`config.mk`:
```
export PLATFORM = ihp-sg13g2
export DESIGN_NAME = counter_timer_ctrl
export DESIGN_NICKNAME = d
export VERILOG_FILES = /design/src/rtl/counter_timer_ctrl.sv
export SDC_FILE = /design/constraint.sdc
export NUM_CORES = 1
export LEC_CHECK = 0
export BUFFER_PORTS_ARGS = -buffer_cell sg13g2_buf_2
export CAP_MARGIN = 20
export CORE_AREA = 24 24 87 90
export DETAILED_ROUTE_END_ITERATION = 6
export DIE_AREA = 0 0 111 114
export GPL_ROUTABILITY_DRIVEN = 0
export GPL_TIMING_DRIVEN = 0
export PLACE_DENSITY_LB_ADDON = 0.12
export RECOVER_POWER = 50
export SETUP_SLACK_MARGIN = 0.15
export SLEW_MARGIN = 10
export SYNTH_ARGS = -nofsm -noshare
export SYNTH_HDL_FRONTEND = slang
export SYNTH_SLANG_ARGS = --single-unit
```
`constraint.sdc`:
```
create_clock -name CLK -period 2.1 [get_ports CLK]
set_clock_uncertainty 0.15 [all_clocks]
set_input_delay 0.42 -clock CLK [delete_from_list [all_inputs] [get_ports CLK]]
set_output_delay 0.42 -clock CLK [all_outputs]
set_load 0.01 [all_outputs]
```
`src/rtl/counter_timer_ctrl.sv`:
```
// Sequencer for a 74x163-style 4-bit counter: one-shot or periodic timing with abort.
// Define TIMER_PERIOD_CNT_EN to build the saturating PERIODS counter; otherwise PERIODS reads 8'h00.
module counter_timer_ctrl (
   input  logic       CLK,
   input  logic       RST_L,
   input  logic       START,
   input  logic       STOP,
   input  logic       MODE,
   input  logic [3:0] PRESET,
   input  logic       RCO,
   output logic       CLR_L,
   output logic       LD_L,
   output logic       ENP,
   output logic       ENT,
   output logic [3:0] D,
   output logic       BUSY,
   output logic       DONE,
   output logic [7:0] PERIODS
);

   typedef enum logic [2:0] {S_IDLE, S_LOAD, S_RUN, S_FIN, S_ABORT} state_t;

   state_t     state, state_nxt;
   logic       mode_q;
   logic [3:0] preset_q;
   logic       accept;
   logic       rco_hit;

   assign accept  = (state == S_IDLE) && START && !STOP;
   assign rco_hit = (state == S_RUN) && RCO && !STOP;
   assign D       = preset_q;

   // Outputs decode from the asynchronously reset state, so RST_L drops ENP/ENT without a clock.
   always_ff @(posedge CLK or negedge RST_L) begin
      // NOTE: non-blocking assignments keep every register sampling pre-edge values.
      if (!RST_L) begin
         state    <= S_IDLE;
         mode_q   <= 1'b0;
         preset_q <= 4'd0;
      end else begin
         state <= state_nxt;
         if (accept) begin
            mode_q   <= MODE;
            preset_q <= PRESET;
         end
      end
   end

   always_comb begin
      // NOTE: every output gets a default first so no path through the case infers a latch.
      state_nxt = state;
      CLR_L     = 1'b1;
      LD_L      = 1'b1;
      ENP       = 1'b0;
      ENT       = 1'b0;
      BUSY      = 1'b1;
      DONE      = 1'b0;
      case (state)
         S_IDLE: begin
            BUSY = 1'b0;
            if (accept) state_nxt = S_LOAD;
         end
         S_LOAD: begin
            LD_L      = 1'b0;
            state_nxt = STOP ? S_ABORT : S_RUN;
         end
         S_RUN: begin
            ENP = 1'b1;
            ENT = 1'b1;
            if (STOP) begin
               state_nxt = S_ABORT;
            end else if (RCO) begin
               // Periodic mode reloads instead of letting the counter wrap through zero.
               if (mode_q) LD_L = 1'b0;
               else        state_nxt = S_FIN;
            end
         end
         S_FIN: begin
            CLR_L     = 1'b0;
            DONE      = 1'b1;
            state_nxt = S_IDLE;
         end
         S_ABORT: begin
            CLR_L     = 1'b0;
            state_nxt = S_IDLE;
         end
         default: state_nxt = S_IDLE;
      endcase
   end

`ifdef TIMER_PERIOD_CNT_EN
   logic [7:0] periods_q;

   always_ff @(posedge CLK or negedge RST_L) begin
      if (!RST_L) begin
         periods_q <= 8'd0;
      end else if (accept) begin
         periods_q <= 8'd0;
      end else if (rco_hit && (periods_q != 8'hFF)) begin
         periods_q <= periods_q + 8'd1;
      end
   end

   assign PERIODS = periods_q;
`else
   logic unused_rco_hit;

   assign unused_rco_hit = rco_hit;
   assign PERIODS        = 8'h00;
`endif

endmodule

```
==> out/metrics.sh, run 1 <==
RUN_STATUS='completed'
FINAL_CORE_UTILIZATION=0.265
CAP_VIOL_MAX_COUNT=0
P_LEAK_nW=176
GROUTE.USAGE.OVERALL=0.0201
WELL_TAP_COUNT=0
FINALNONFILLERCELLS=73
CP-START-KIND='input pin'
YOSYSUNIQUECELLTYPES=18
FIRST_GLOBAL_VIAS=399
CRITICAL_PATH_CLASS='in -> out'
DRT.ANTENNA.VIOLATING_NETS=0
CRIT_FAMILY='simple AND/OR/NAND/NOR gates'
POST_SYNTH_INST_COUNT=43
PORT_BUFFERS=19
CRITICAL-PATH-MAX-STAGE-DELAY_PS=130
TIMING.SETUP.TNS_PS=0
CRIT_PATH_CELL_TRACE='buf_2, nor2_1, nand4_1, a21o_1, buf_2'
SYNTHESIS.YOSYS.WARNINGS=1
START_UTIL=0.198
SHARE_OF_LAYOUT_CELLS_ABOVE_DRIVE_STRENGTH_1=0.288
POST_DRT_WL_PER_CELL_UM=24.2
POST-PLACE-CELLS=70
CLKLATENCYLATEPIN_PS=150
MAPPEDNETLISTAREA_UM2=755
NUM-FILL-CELLS=278
FANOUT_VIOLATIONS=0
REPORT.FINAL.HOLD_VIOL_COUNT=0
HOLD_SLACK_PS=171
VDD_IR_DROP_MAX_mV=1.40
CRIT_PATH_END_KIND='output pin'
DRC_ERRORS=0
CRITICAL_PATH.MAX_FANOUT=4
CTS.CLK_SLEW.WORST_PATHS_PS=50
CLOCK.FMAX_MHz=686
DIE_W_UM=111
DETAIL_ROUTE.FIRST_PASS.ITERATIONS=3
POWERDENSITY_nW_PER_UM2=448
GRT_FIRST_PASS_WIRELENGTH_UM=2570
PERIOD_NEEDED_PS=1460
CTS_HOLD_BUFFERS=0
H_TREE_LVLS=1
CTS_ROOT_BUF='sg13g2_buf_2'
TIMING.CRITICAL_PATH.ARRIVAL_PS=890
GRT_START_MAX_NET_PINS=9
CTSLONGESTPATHBUFFERS=2
TRITONCTS_CLOCK_TREE='done'
CORE_REGION_AREA_UM2=3800
PERIOD_SHARE=0.694
GRT.OVERFLOW.TOTAL=0
SYNTH_AREA_PER_CELL_UM2=17.6
CTS-RESIZED-GATES=0
ANTENNA_CELLS_INSERTED=0
CLOCK_SINK_COUNT=8
HP-CLASS='reg -> reg'
WORSTMARGINPINSLEW_PS=341
DETAIL_ROUTE.VIAS_PER_CELL=4.71
CRITPATHMOSTFREQUENTCELL='sg13g2_buf_2'
YOSYS_REGISTER_BITS=8
GRT_ANTENNA_BEFORE_REPAIR=0
ENDPOINTS_FAILING_SETUP=0
SYNTHTOLAYOUTAREAGROWTH_PCT=33.4
CHIPHEIGHT_UM=114
SYNTH_SEQUENTIAL_AREA_RATIO=0.519
POSTCTSSETUPBUFFERS=0
RSZ0062_AT_GRT='false'
CP_REQUIRED_PS=1530
FINAL_NET_COUNT=85
REPORT.POWER.TOTAL_W=0.000451
SLEW_VIOL_FINAL=0
DP.FINAL_HPWL_UM=1510
CRITICAL_PATH_BUF_INV_COUNT=2
DIE_AREA_UM2=12700
DRT_ITER0_MARKERS=7
CTS-BUFFERS-INSERTED=3
SLEW_HEADROOM=0.864
VIA_COUNT=344
CRITPATHSLOWESTCELL='sg13g2_a21o_1'
TOTAL_ROUTED_WIRELENGTH_UM=1760
NUM_IO_PINS=28
FLOORPLAN.ROWS=16
[kinds of logic (layout without fill, tap and decap cells)]
logic type,Yosys count,in the layout,share of synthesized area
and+or+nand+nor,15,15,0.197
buffers and inverters,10,33,0.0938
DFF,8,8,0.519
muxes,5,5,0.120
AOI/OAI and AO/OA,3,3,0.0409
other,1,8,0.00962
xor gates and xnor gates,1,1,0.0192
[worst register-to-register path: stages (launching register included)]
cell             delay (ps)
sg13g2_dfrbpq_1         190
sg13g2_buf_1            130
sg13g2_nand2b_2         150
sg13g2_nor4_2           280
sg13g2_mux2_1           230
[final cells by class]
type | instances | area (um2) | share of cell area
Buffer | 9 | 65.3 | 0.0649
Timing Repair Buffer | 20 | 174 | 0.173
Sequential cell | 8 | 392 | 0.389
Clock buffer | 3 | 27.2 | 0.0270
Inverter | 1 | 5.44 | 0.00541
Tie cell | 8 | 58.1 | 0.0577
Multi-Input combinational cell | 24 | 285 | 0.283
[flip-flops by register name (all words and copies together), names as in the netlist]
register,count
D,4
state,3
mode_q,1
[power breakdown]
group	switching (W)	internal [W]
sequential	0.0000176	0.000263
clock	0.0000314	0.0000282
combinational	0.0000503	0.0000605
[final timing paths]
kind	cells after the start	slack, ps	start	end
worst max-delay path	5	640	STOP	LD_L
worst min-delay path	1	170	D[1]	D[1]
worst max register to register	4	860	state[1]	D[2]
worst min register to register	1	170	D[1]	D[1]
max in group asynchronous	1	1300	RST_L	mode_q
min in group asynchronous	1	480	RST_L	D[3]
[layout by cell type, fill, tap and decap left out]
cell type and count:
sg13g2_buf_2 19, sg13g2_buf_1 13, sg13g2_dfrbpq_1 8, sg13g2_tielo 8, sg13g2_mux2_1 5, sg13g2_nor2_1 4
sg13g2_nand2b_1 2, sg13g2_nand2_1 2, sg13g2_nor3_1 2, sg13g2_and2_1 1, sg13g2_nand4_1 1, sg13g2_a21o_1 1
sg13g2_a21oi_1 1, sg13g2_inv_1 1, sg13g2_xnor2_1 1, sg13g2_nand2b_2 1, sg13g2_nor4_2 1, sg13g2_o21ai_1 1
sg13g2_and3_1 1
[per-layer routing]
metal   wire, um  up-vias  global-route usage
Metal1         -      194                   -
Metal2       730      150              0.0390
Metal3      1030        0              0.0409
Metal4         0        0                   0
Metal5         0        -                   0
[cell usage after synthesis, drive strengths merged]
library cell | n | area, um2
and3 | 1 | 12.7
nand2 | 2 | 14.5
inv | 1 | 5.44
a21oi | 1 | 9.07
nor3 | 2 | 18.1
nor4 | 1 | 21.8
and2 | 1 | 9.07
nor2 | 4 | 29.0
nand4 | 1 | 10.9
mux2 | 5 | 90.7
xnor2 | 1 | 14.5
nand2b | 3 | 32.7
buf | 9 | 65.3
o21ai | 1 | 9.07
tielo | 1 | 7.26
a21o | 1 | 12.7
dfrbpq | 8 | 392
[through the flow]
stage               instance area (um2)  setup slack (ps)
floorplan                           806               818
global route                       1010               572
finish                             1010               643
detailed placement                  985               628
CTS                                1010               628
global placement                    978               628
(Power assumes the default switching activity.)
==> run 2: changes to the inputs <==
--- a/config.mk
+++ b/config.mk
@@ -5,6 +5,7 @@
 export SDC_FILE = /design/constraint.sdc
 export NUM_CORES = 1
 export LEC_CHECK = 0
+export ABC_AREA = 1
 export BUFFER_PORTS_ARGS = -buffer_cell sg13g2_buf_2
 export CAP_MARGIN = 20
 export CORE_AREA = 24 24 87 90
==> constraint.sdc (replaced) <==
create_clock -name CLK -period 1.25 [get_ports CLK]
set_clock_uncertainty 0.15 [all_clocks]
set_input_delay 0.25 -clock CLK [delete_from_list [all_inputs] [get_ports CLK]]
set_output_delay 0.25 -clock CLK [all_outputs]
set_load 0.01 [all_outputs]
==> out/metrics.sh, run 2 <==
RUN_STATUS='completed'
YOSYSMOSTFREQUENTCELL='sg13g2_nand2_1'
FINAL_COMMON_CELL='sg13g2_buf_1'
WORSTMARGINPINSLEW_PS=226  # -116 ps
PERIOD_SHARE=0.909
SLEW_HEADROOM=0.910  # +0.0462
SYNTH_COMPOUND_GATE_AREA_SHARE=0.0385  # -0.00232
POST_DRT_WL_PER_CELL_UM=21.3  # -12%
SYNTH_TOP_CELLS_BY_COUNT='sg13g2_nand2_1, sg13g2_buf_1, sg13g2_dfrbpq_1'
CRIT_PATH_CELL_TRACE='buf_1, a21o_1, nor2_2, nand2_1, buf_2'
POWER_SWITCHING_W=0.000337  # +240%
SYNTH_AREA_PER_CELL_UM2=13.6  # -23%
SLEW_VIOL_FINAL=0  # unchanged
DIE_W_UM=111  # unchanged
PERIOD_NEEDED_PS=1140
PORT_BUFFERS=19  # unchanged
POST-PLACE-CELLS=86  # +23%
SYNTHSIMPLEGATEAREAFRAC=0.340  # +0.143
TIMING.CRITICAL_PATH.ARRIVAL_PS=740  # -150 ps
DP.FINAL_HPWL_UM=1730  # +14%
LARGEST_REG_FLOPS=4  # unchanged
VDD_IR_DROP_MAX_mV=5.74  # +310%
H_TREE_LVLS=1  # unchanged
TOTAL_ROUTED_WIRELENGTH_UM=2110  # +20%
ENDPOINTS_FAILING_SETUP=0  # unchanged
CORE_REGION_AREA_UM2=3800  # unchanged
CTS-BUFFERS-INSERTED=3  # unchanged
DETAIL_ROUTE.FIRST_PASS.ITERATIONS=4  # +1
NETLIST_TOP_CELLS_AREA='sg13g2_dfrbpq_1, sg13g2_nand2_1, sg13g2_buf_1'
DETAIL_ROUTE.VIAS_PER_CELL=4.58  # -2.9%
CHIPHEIGHT_UM=114  # unchanged
NUM-FILL-CELLS=276  # -0.72%
YOSYS_REGISTER_BITS=8  # unchanged
YOSYSTOPAREACELL='sg13g2_dfrbpq_1'
SYNTH_SEQUENTIAL_AREA_RATIO=0.490  # -0.0294
FLOORPLAN.ROWS=16  # unchanged
POST_SYNTH_INST_COUNT=59  # +37%
TRITONCTS_CLOCK_TREE='done'
COMBINATIONALPOWERSHARE=0.423  # +0.177
PRE_CTS_SETUP_SLACK_PS=-23.1  # -652 ps
SYNTHESIS.YOSYS.WARNINGS=1  # unchanged
FINALNONFILLERCELLS=99  # +36%
GRT.OVERFLOW.TOTAL=0  # unchanged
RSZ0062_AT_GRT='true'
CLOCK_SINK_COUNT=8  # unchanged
START_UTIL=0.210  # +0.0119
DRT_ITER0_MARKERS=32  # +25
CP-START-KIND='flip-flop'
CLOCKPOWERSHARE=0.089  # -0.043
GROUTE.USAGE.OVERALL=0.0241  # +0.00394
FINAL_NET_COUNT=111  # +31%
GRT_ANTENNA_BEFORE_REPAIR=0  # unchanged
NUM_IO_PINS=28  # unchanged
POWER_SWITCHING_SHARE=0.298  # +0.0777
CRITPATHSLOWESTCELL='sg13g2_dfrbpq_1'
HP-CLASS='in -> reg'
CLOCK.FMAX_MHz=880
LAYOUT.CELLS.MOST_COMMON_LIST='sg13g2_buf_1, sg13g2_buf_2, sg13g2_nand2_1, sg13g2_tielo, sg13g2_dfrbpq_1'
REPORT.FINAL.HOLD_VIOL_COUNT=0  # unchanged
P_SEQ_FRAC=0.488  # -0.134
GRT_START_MAX_NET_PINS=9  # unchanged
CAP_VIOL_MAX_COUNT=0  # unchanged
CLKLATENCYLATEPIN_PS=150  # about the same
SYNTHXORXNORAREAFRAC=0  # -0.0192
P_LEAK_nW=165  # -6.5%
SYNTH_COMB_AREA_LEADER='simple AND/OR/NAND/NOR gates'
CELL_INTERNAL_PWR_W=0.000795  # +130%
GRT_FIRST_PASS_WIRELENGTH_UM=3100  # +20%
CRITICAL_PATH_BUF_INV_COUNT=2  # unchanged
DIE_AREA_UM2=12700  # unchanged
DRT.ANTENNA.VIOLATING_NETS=0  # unchanged
VIA_COUNT=453  # +32%
CTS.CLK_SLEW.WORST_PATHS_PS=40  # about the same
WELL_TAP_COUNT=0  # unchanged
CRITICAL_PATH.MAX_FANOUT=3  # -1
CP_REQUIRED_PS=850  # -680 ps
CTS_ROOT_BUF='sg13g2_buf_2'
DRC_ERRORS=0  # unchanged
YOSYS.AREA.TOP_TYPE_SHARE=0.490  # -0.0294
CRITICAL_PATH_CLASS='reg -> out'
SHARE_OF_LAYOUT_CELLS_ABOVE_DRIVE_STRENGTH_1=0.293  # +0.00526
ANTENNA_CELLS_INSERTED=0  # unchanged
SYNTHTOLAYOUTAREAGROWTH_PCT=47.8
MUXSHAREOFSYNTHAREA=0  # -0.120
CRIT_PATH_END_KIND='output pin'
FANOUT_VIOLATIONS=0  # unchanged
CTSLONGESTPATHBUFFERS=2  # unchanged
CRIT_FAMILY='flip-flops'
SYNTH-MAIN-FF-CELL='sg13g2_dfrbpq_1'
FIRST_GLOBAL_VIAS=485  # +22%
YOSYSUNIQUECELLTYPES=15  # -3
POWERDENSITY_nW_PER_UM2=957  # +110%
FINALWORSTSETUPSLACK_PS=114  # -529 ps
CRITICAL-PATH-MAX-STAGE-DELAY_PS=190  # +60 ps
MAPPEDNETLISTAREA_UM2=800  # +6.0%
-- run 2: cell count changes in the layout (fill, tap and decap cells not counted), moves of 3 or more --
cell	delta
sg13g2_nand3_1	+3
sg13g2_nand2_1	+13
sg13g2_nand4_1	+4
sg13g2_mux2_1	-5
sg13g2_buf_1	+7
sg13g2_inv_2	+3
-- run 2: worst paths after layout --
path | cells past startpoint | slack (ps) | from | end
max reg2reg | 9 | 150 | state[1] | state[0]
max | 5 | 110 | state[1] | LD_L
max in group asynchronous | 1 | 620 | RST_L | D[2]
min reg2reg | 2 | 140 | D[2] | D[2]
min | 2 | 80 | STOP | state[1]
min in group asynchronous | 1 | 300 | RST_L | D[3]
-- run 2: timing repair --
action / in CTS / in global routing
resized for setup: 5 / 8
setup buffers: 8 / 2
gates cloned: 0 / 0
hold buffers: 0 / 0
setup endpoints to repair: 10 / 12
pin swaps: 2 / 5
-- run 2: metal layers --
| layer | routed length, um | share of wire | up-vias | GRT usage |
|---|---|---|---|---|
| Metal2 | 1100 | 0.52 | 190 | 0.0567 |
| Metal5 | 0 | 0 | - | 0 |
| Metal1 | - | - | 261 | - |
| Metal4 | 5 | 0.0024 | 0 | 0 |
| Metal3 | 1010 | 0.48 | 2 | 0.0415 |
-- run 2: cell families (layout without fill, tap and decap cells) --
| logic type | Yosys count | in the layout |
|---|---|---|
| AO/OA/AOI/OAI | 3 | 3 |
| buffers and inverters | 15 | 48 |
| flip-flops | 8 | 8 |
| other | 1 | 8 |
| AND/OR/NAND/NOR | 32 | 32 |
-- run 2: final cells by class --
type                       instances  area [um2]  area share
multi-input combinational         35         314       0.265
sequential                         8         394       0.333
tie                                8        58.1      0.0491
inverter                           6        38.1      0.0322
clock buffer                       3        27.2      0.0230
timing repair buffer              30         287       0.242
buffer                             9        65.3      0.0552
-- run 2: through the flow --
step                TNS, ps  utilization  total power (W)  instance area [um2]  hold slack, ps
finish                    0        0.311          0.00113                 1180            83.3
floorplan                 0            -         0.000759                  851             124
CTS                       0        0.298          0.00110                 1130            76.4
detailed placement    -23.1        0.271         0.000935                 1030             133
global route              0        0.311          0.00122                 1180            81.0
global placement          0        0.269         0.000933                 1020             131
-- run 2: worst register-to-register path, stage by stage (launching register included) --
cell	delay [ps]
sg13g2_dfrbpq_1	200
sg13g2_inv_2	40
sg13g2_nor3_2	140
sg13g2_buf_1	100
sg13g2_buf_1	60
sg13g2_buf_1	60
sg13g2_buf_1	70
sg13g2_nand2_1	50
sg13g2_nand2_1	30
sg13g2_nor2b_1	80
-- run 2: power by group through the flow --
stage	combinational, W	sequential (W)	clock (W)
final	0.000479	0.000553	0.000101
after global routing	0.000546	0.000561	0.000117
after CTS	0.000435	0.000558	0.000106
after detailed placement	0.000379	0.000556	0
after global placement	0.000379	0.000554	0
after floorplan	0.000201	0.000558	0
==> run 3: changes to the inputs <==
==> constraint.sdc (replaced) <==
create_clock -name CLK -period 1.25 [get_ports CLK]
set_clock_uncertainty 0.15 [all_clocks]
set_input_delay 0.1875 -clock CLK [delete_from_list [all_inputs] [get_ports CLK]]
set_output_delay 0.1875 -clock CLK [all_outputs]
set_load 0.01 [all_outputs]
==> out/metrics.sh, run 3 (synthesis results as in run 2) <==
CHIPHEIGHT_UM=114  # unchanged
FIRST_GLOBAL_VIAS=472  # -2.7%
RSZ0062_AT_GRT='true'
CTS.CLK_SLEW.WORST_PATHS_PS=40  # about the same
NUM_IO_PINS=28  # unchanged
DP.FINAL_HPWL_UM=1730  # unchanged
CRITICAL_PATH.MAX_FANOUT=3  # unchanged
FANOUT_VIOLATIONS=0  # unchanged
DRT.ANTENNA.VIOLATING_NETS=0  # unchanged
CORE_REGION_AREA_UM2=3800  # unchanged
PERIOD_NEEDED_PS=1100  # -38.0 ps
POWERDENSITY_nW_PER_UM2=938  # -2.0%
R2R_CELLS=8  # -1
SHARE_OF_LAYOUT_CELLS_ABOVE_DRIVE_STRENGTH_1=0.240  # -0.0533
TOTAL_ROUTED_WIRELENGTH_UM=2070  # -2.1%
DIE_W_UM=111  # unchanged
REGTOREGSETUPSLACK_PS=240  # +90 ps
H_TREE_LVLS=1  # unchanged
DIE_AREA_UM2=12700  # unchanged
WORSTHOLDENDPOINT='state[1]'
HOLD_PATH_STARTPOINT='STOP'
GRT_ANTENNA_BEFORE_REPAIR=0  # unchanged
STARTPOINT='state[1]'
HP-CLASS='in -> reg'
FINAL_NET_COUNT=108  # -2.7%
DETAIL_ROUTE.VIAS_PER_CELL=4.46  # -2.6%
DRT_ITER0_MARKERS=26  # -19%
CRITICAL_PATH_CLASS='reg -> out'
SYNTHTOLAYOUTAREAGROWTH_PCT=39.9
GRT.OVERFLOW.TOTAL=0  # unchanged
P_LEAK_nW=166  # +0.66%
ENDPOINTS_FAILING_SETUP=0  # unchanged
LARGEST_REG_FLOPS=4  # unchanged
FLOORPLAN.ROWS=16  # unchanged
CP-START-KIND='flip-flop'
CRIT_PATH_END_KIND='output pin'
SLEW_VIOL_FINAL=0  # unchanged
WORST_HOLD_PATH.NUM_CELLS=2  # unchanged
ENDPOINT_OF_THE_WORST_SLACK_REG_TO_REG_TIMING_PATH='state[0]'
CTS_HOLD_BUFFERS=0  # unchanged
START_UTIL=0.210  # unchanged
VDD_IR_DROP_MAX_mV=5.71  # -0.47%
ANTENNA_CELLS_INSERTED=0  # unchanged
WELL_TAP_COUNT=0  # unchanged
CTSLONGESTPATHBUFFERS=2  # unchanged
PRE_CTS_SETUP_SLACK_PS=102  # +125 ps
CAP_VIOL_MAX_COUNT=0  # unchanged
VIA_COUNT=428  # -5.5%
REPORT.FINAL.HOLD_VIOL_COUNT=0  # unchanged
GRT_FIRST_PASS_WIRELENGTH_UM=3010  # -2.8%
PORT_BUFFERS=19  # unchanged
TRITONCTS_CLOCK_TREE='done'
CTS_ROOT_BUF='sg13g2_buf_2'
WORSTMARGINPINSLEW_PS=230  # +4.33 ps
SLEW_HEADROOM=0.908  # -0.00173
RUN_STATUS='completed'
DRC_ERRORS=0  # unchanged
GROUTE.USAGE.OVERALL=0.0236  # -0.000493
CLOCK_SINK_COUNT=8  # unchanged
R2R-START='state[1]'
CLOCK.FMAX_MHz=911  # +3.5%
CLKLATENCYLATEPIN_PS=150  # about the same
FINAL_COMMON_CELL='sg13g2_buf_1'
GRT_START_MAX_NET_PINS=9  # unchanged
DETAIL_ROUTE.FIRST_PASS.ITERATIONS=2  # -2
POST_DRT_WL_PER_CELL_UM=21.5  # +0.98%
CTS-BUFFERS-INSERTED=3  # unchanged
CP_REQUIRED_PS=910  # +60 ps
FINALWORSTSETUPSLACK_PS=152  # +38.0 ps
LAYOUT.CELLS.MOST_COMMON_LIST='sg13g2_buf_1, sg13g2_buf_2, sg13g2_nand2_1, sg13g2_tielo, sg13g2_inv_1'
TIMING.CRITICAL_PATH.ARRIVAL_PS=760  # +20 ps
TIMING.SETUP.TNS_PS=0  # unchanged
PERIOD_SHARE=0.878  # -0.0304
[run 3: cell types whose count changed in the layout (fill, tap and decap cells not counted)]
cell / delta
sg13g2_dfrbpq_1: -2
sg13g2_dfrbpq_2: +2
sg13g2_nor2_1: +1
sg13g2_buf_1: +1
sg13g2_inv_1: +3
sg13g2_nor2_2: -1
sg13g2_buf_2: -2
sg13g2_inv_2: -3
sg13g2_buf_8: -2
[run 3: per-layer routing]
layer   vias to the layer above  wire, um  track usage
Metal4                        0         5            0
Metal1                      257         -            -
Metal3                        2       990       0.0409
Metal2                      169      1070       0.0551
Metal5                        -         0            0
[run 3: layout make-up]
type	instances	area, um2
Fill cell	282	2680
Sequential cell	8	397
Multi-Input combinational cell	35	310
Timing Repair Buffer	27	229
Buffer	9	65.3
Tie cell	8	58.1
Inverter	6	32.7
Clock buffer	3	27.2
[run 3: what timing repair did]
action / in CTS / in global routing
endpoints found under the setup margin: 9 / 5
cloned: 0 / 0
pin swaps: 2 / 2
setup buffers: 5 / 2
resized for setup: 2 / 5
[run 3: report_power, final]
| part | switching (W) | internal, W |
|---|---|---|
| registers | 0.0000486 | 0.000507 |
| logic | 0.000214 | 0.000180 |
| clock network | 0.0000529 | 0.0000474 |
[run 3: stage by stage]
stage / cells / hold slack (ps) / cell area [um2] / utilization / power [W]
floorplan: 66 / 93.4 / 851 / - / 0.000759
global placement: 85 / 131 / 1020 / 0.269 / 0.000933
detailed placement: 86 / 133 / 1030 / 0.271 / 0.000935
CTS: 94 / 13.9 / 1100 / 0.290 / 0.00107
global route: 96 / 15.4 / 1120 / 0.294 / 0.00114
finish: 96 / 17.1 / 1120 / 0.294 / 0.00105
[run 3: worst max path at each step]
stage,to,slack (ps),cells after the start
detailed placement,LD_L,100,7
floorplan,LD_L,270,4
CTS,LD_L,100,7
global route,LD_L,60,5
finish,LD_L,150,5
global placement,D[3],110,4
[run 3: worst max-delay path, stage by stage (launching register included)]
cell             delay [ps]
sg13g2_dfrbpq_2         190
sg13g2_buf_1             70
sg13g2_a21o_1           100
sg13g2_nor2_1            90
sg13g2_nand2_1           70
sg13g2_buf_2             90
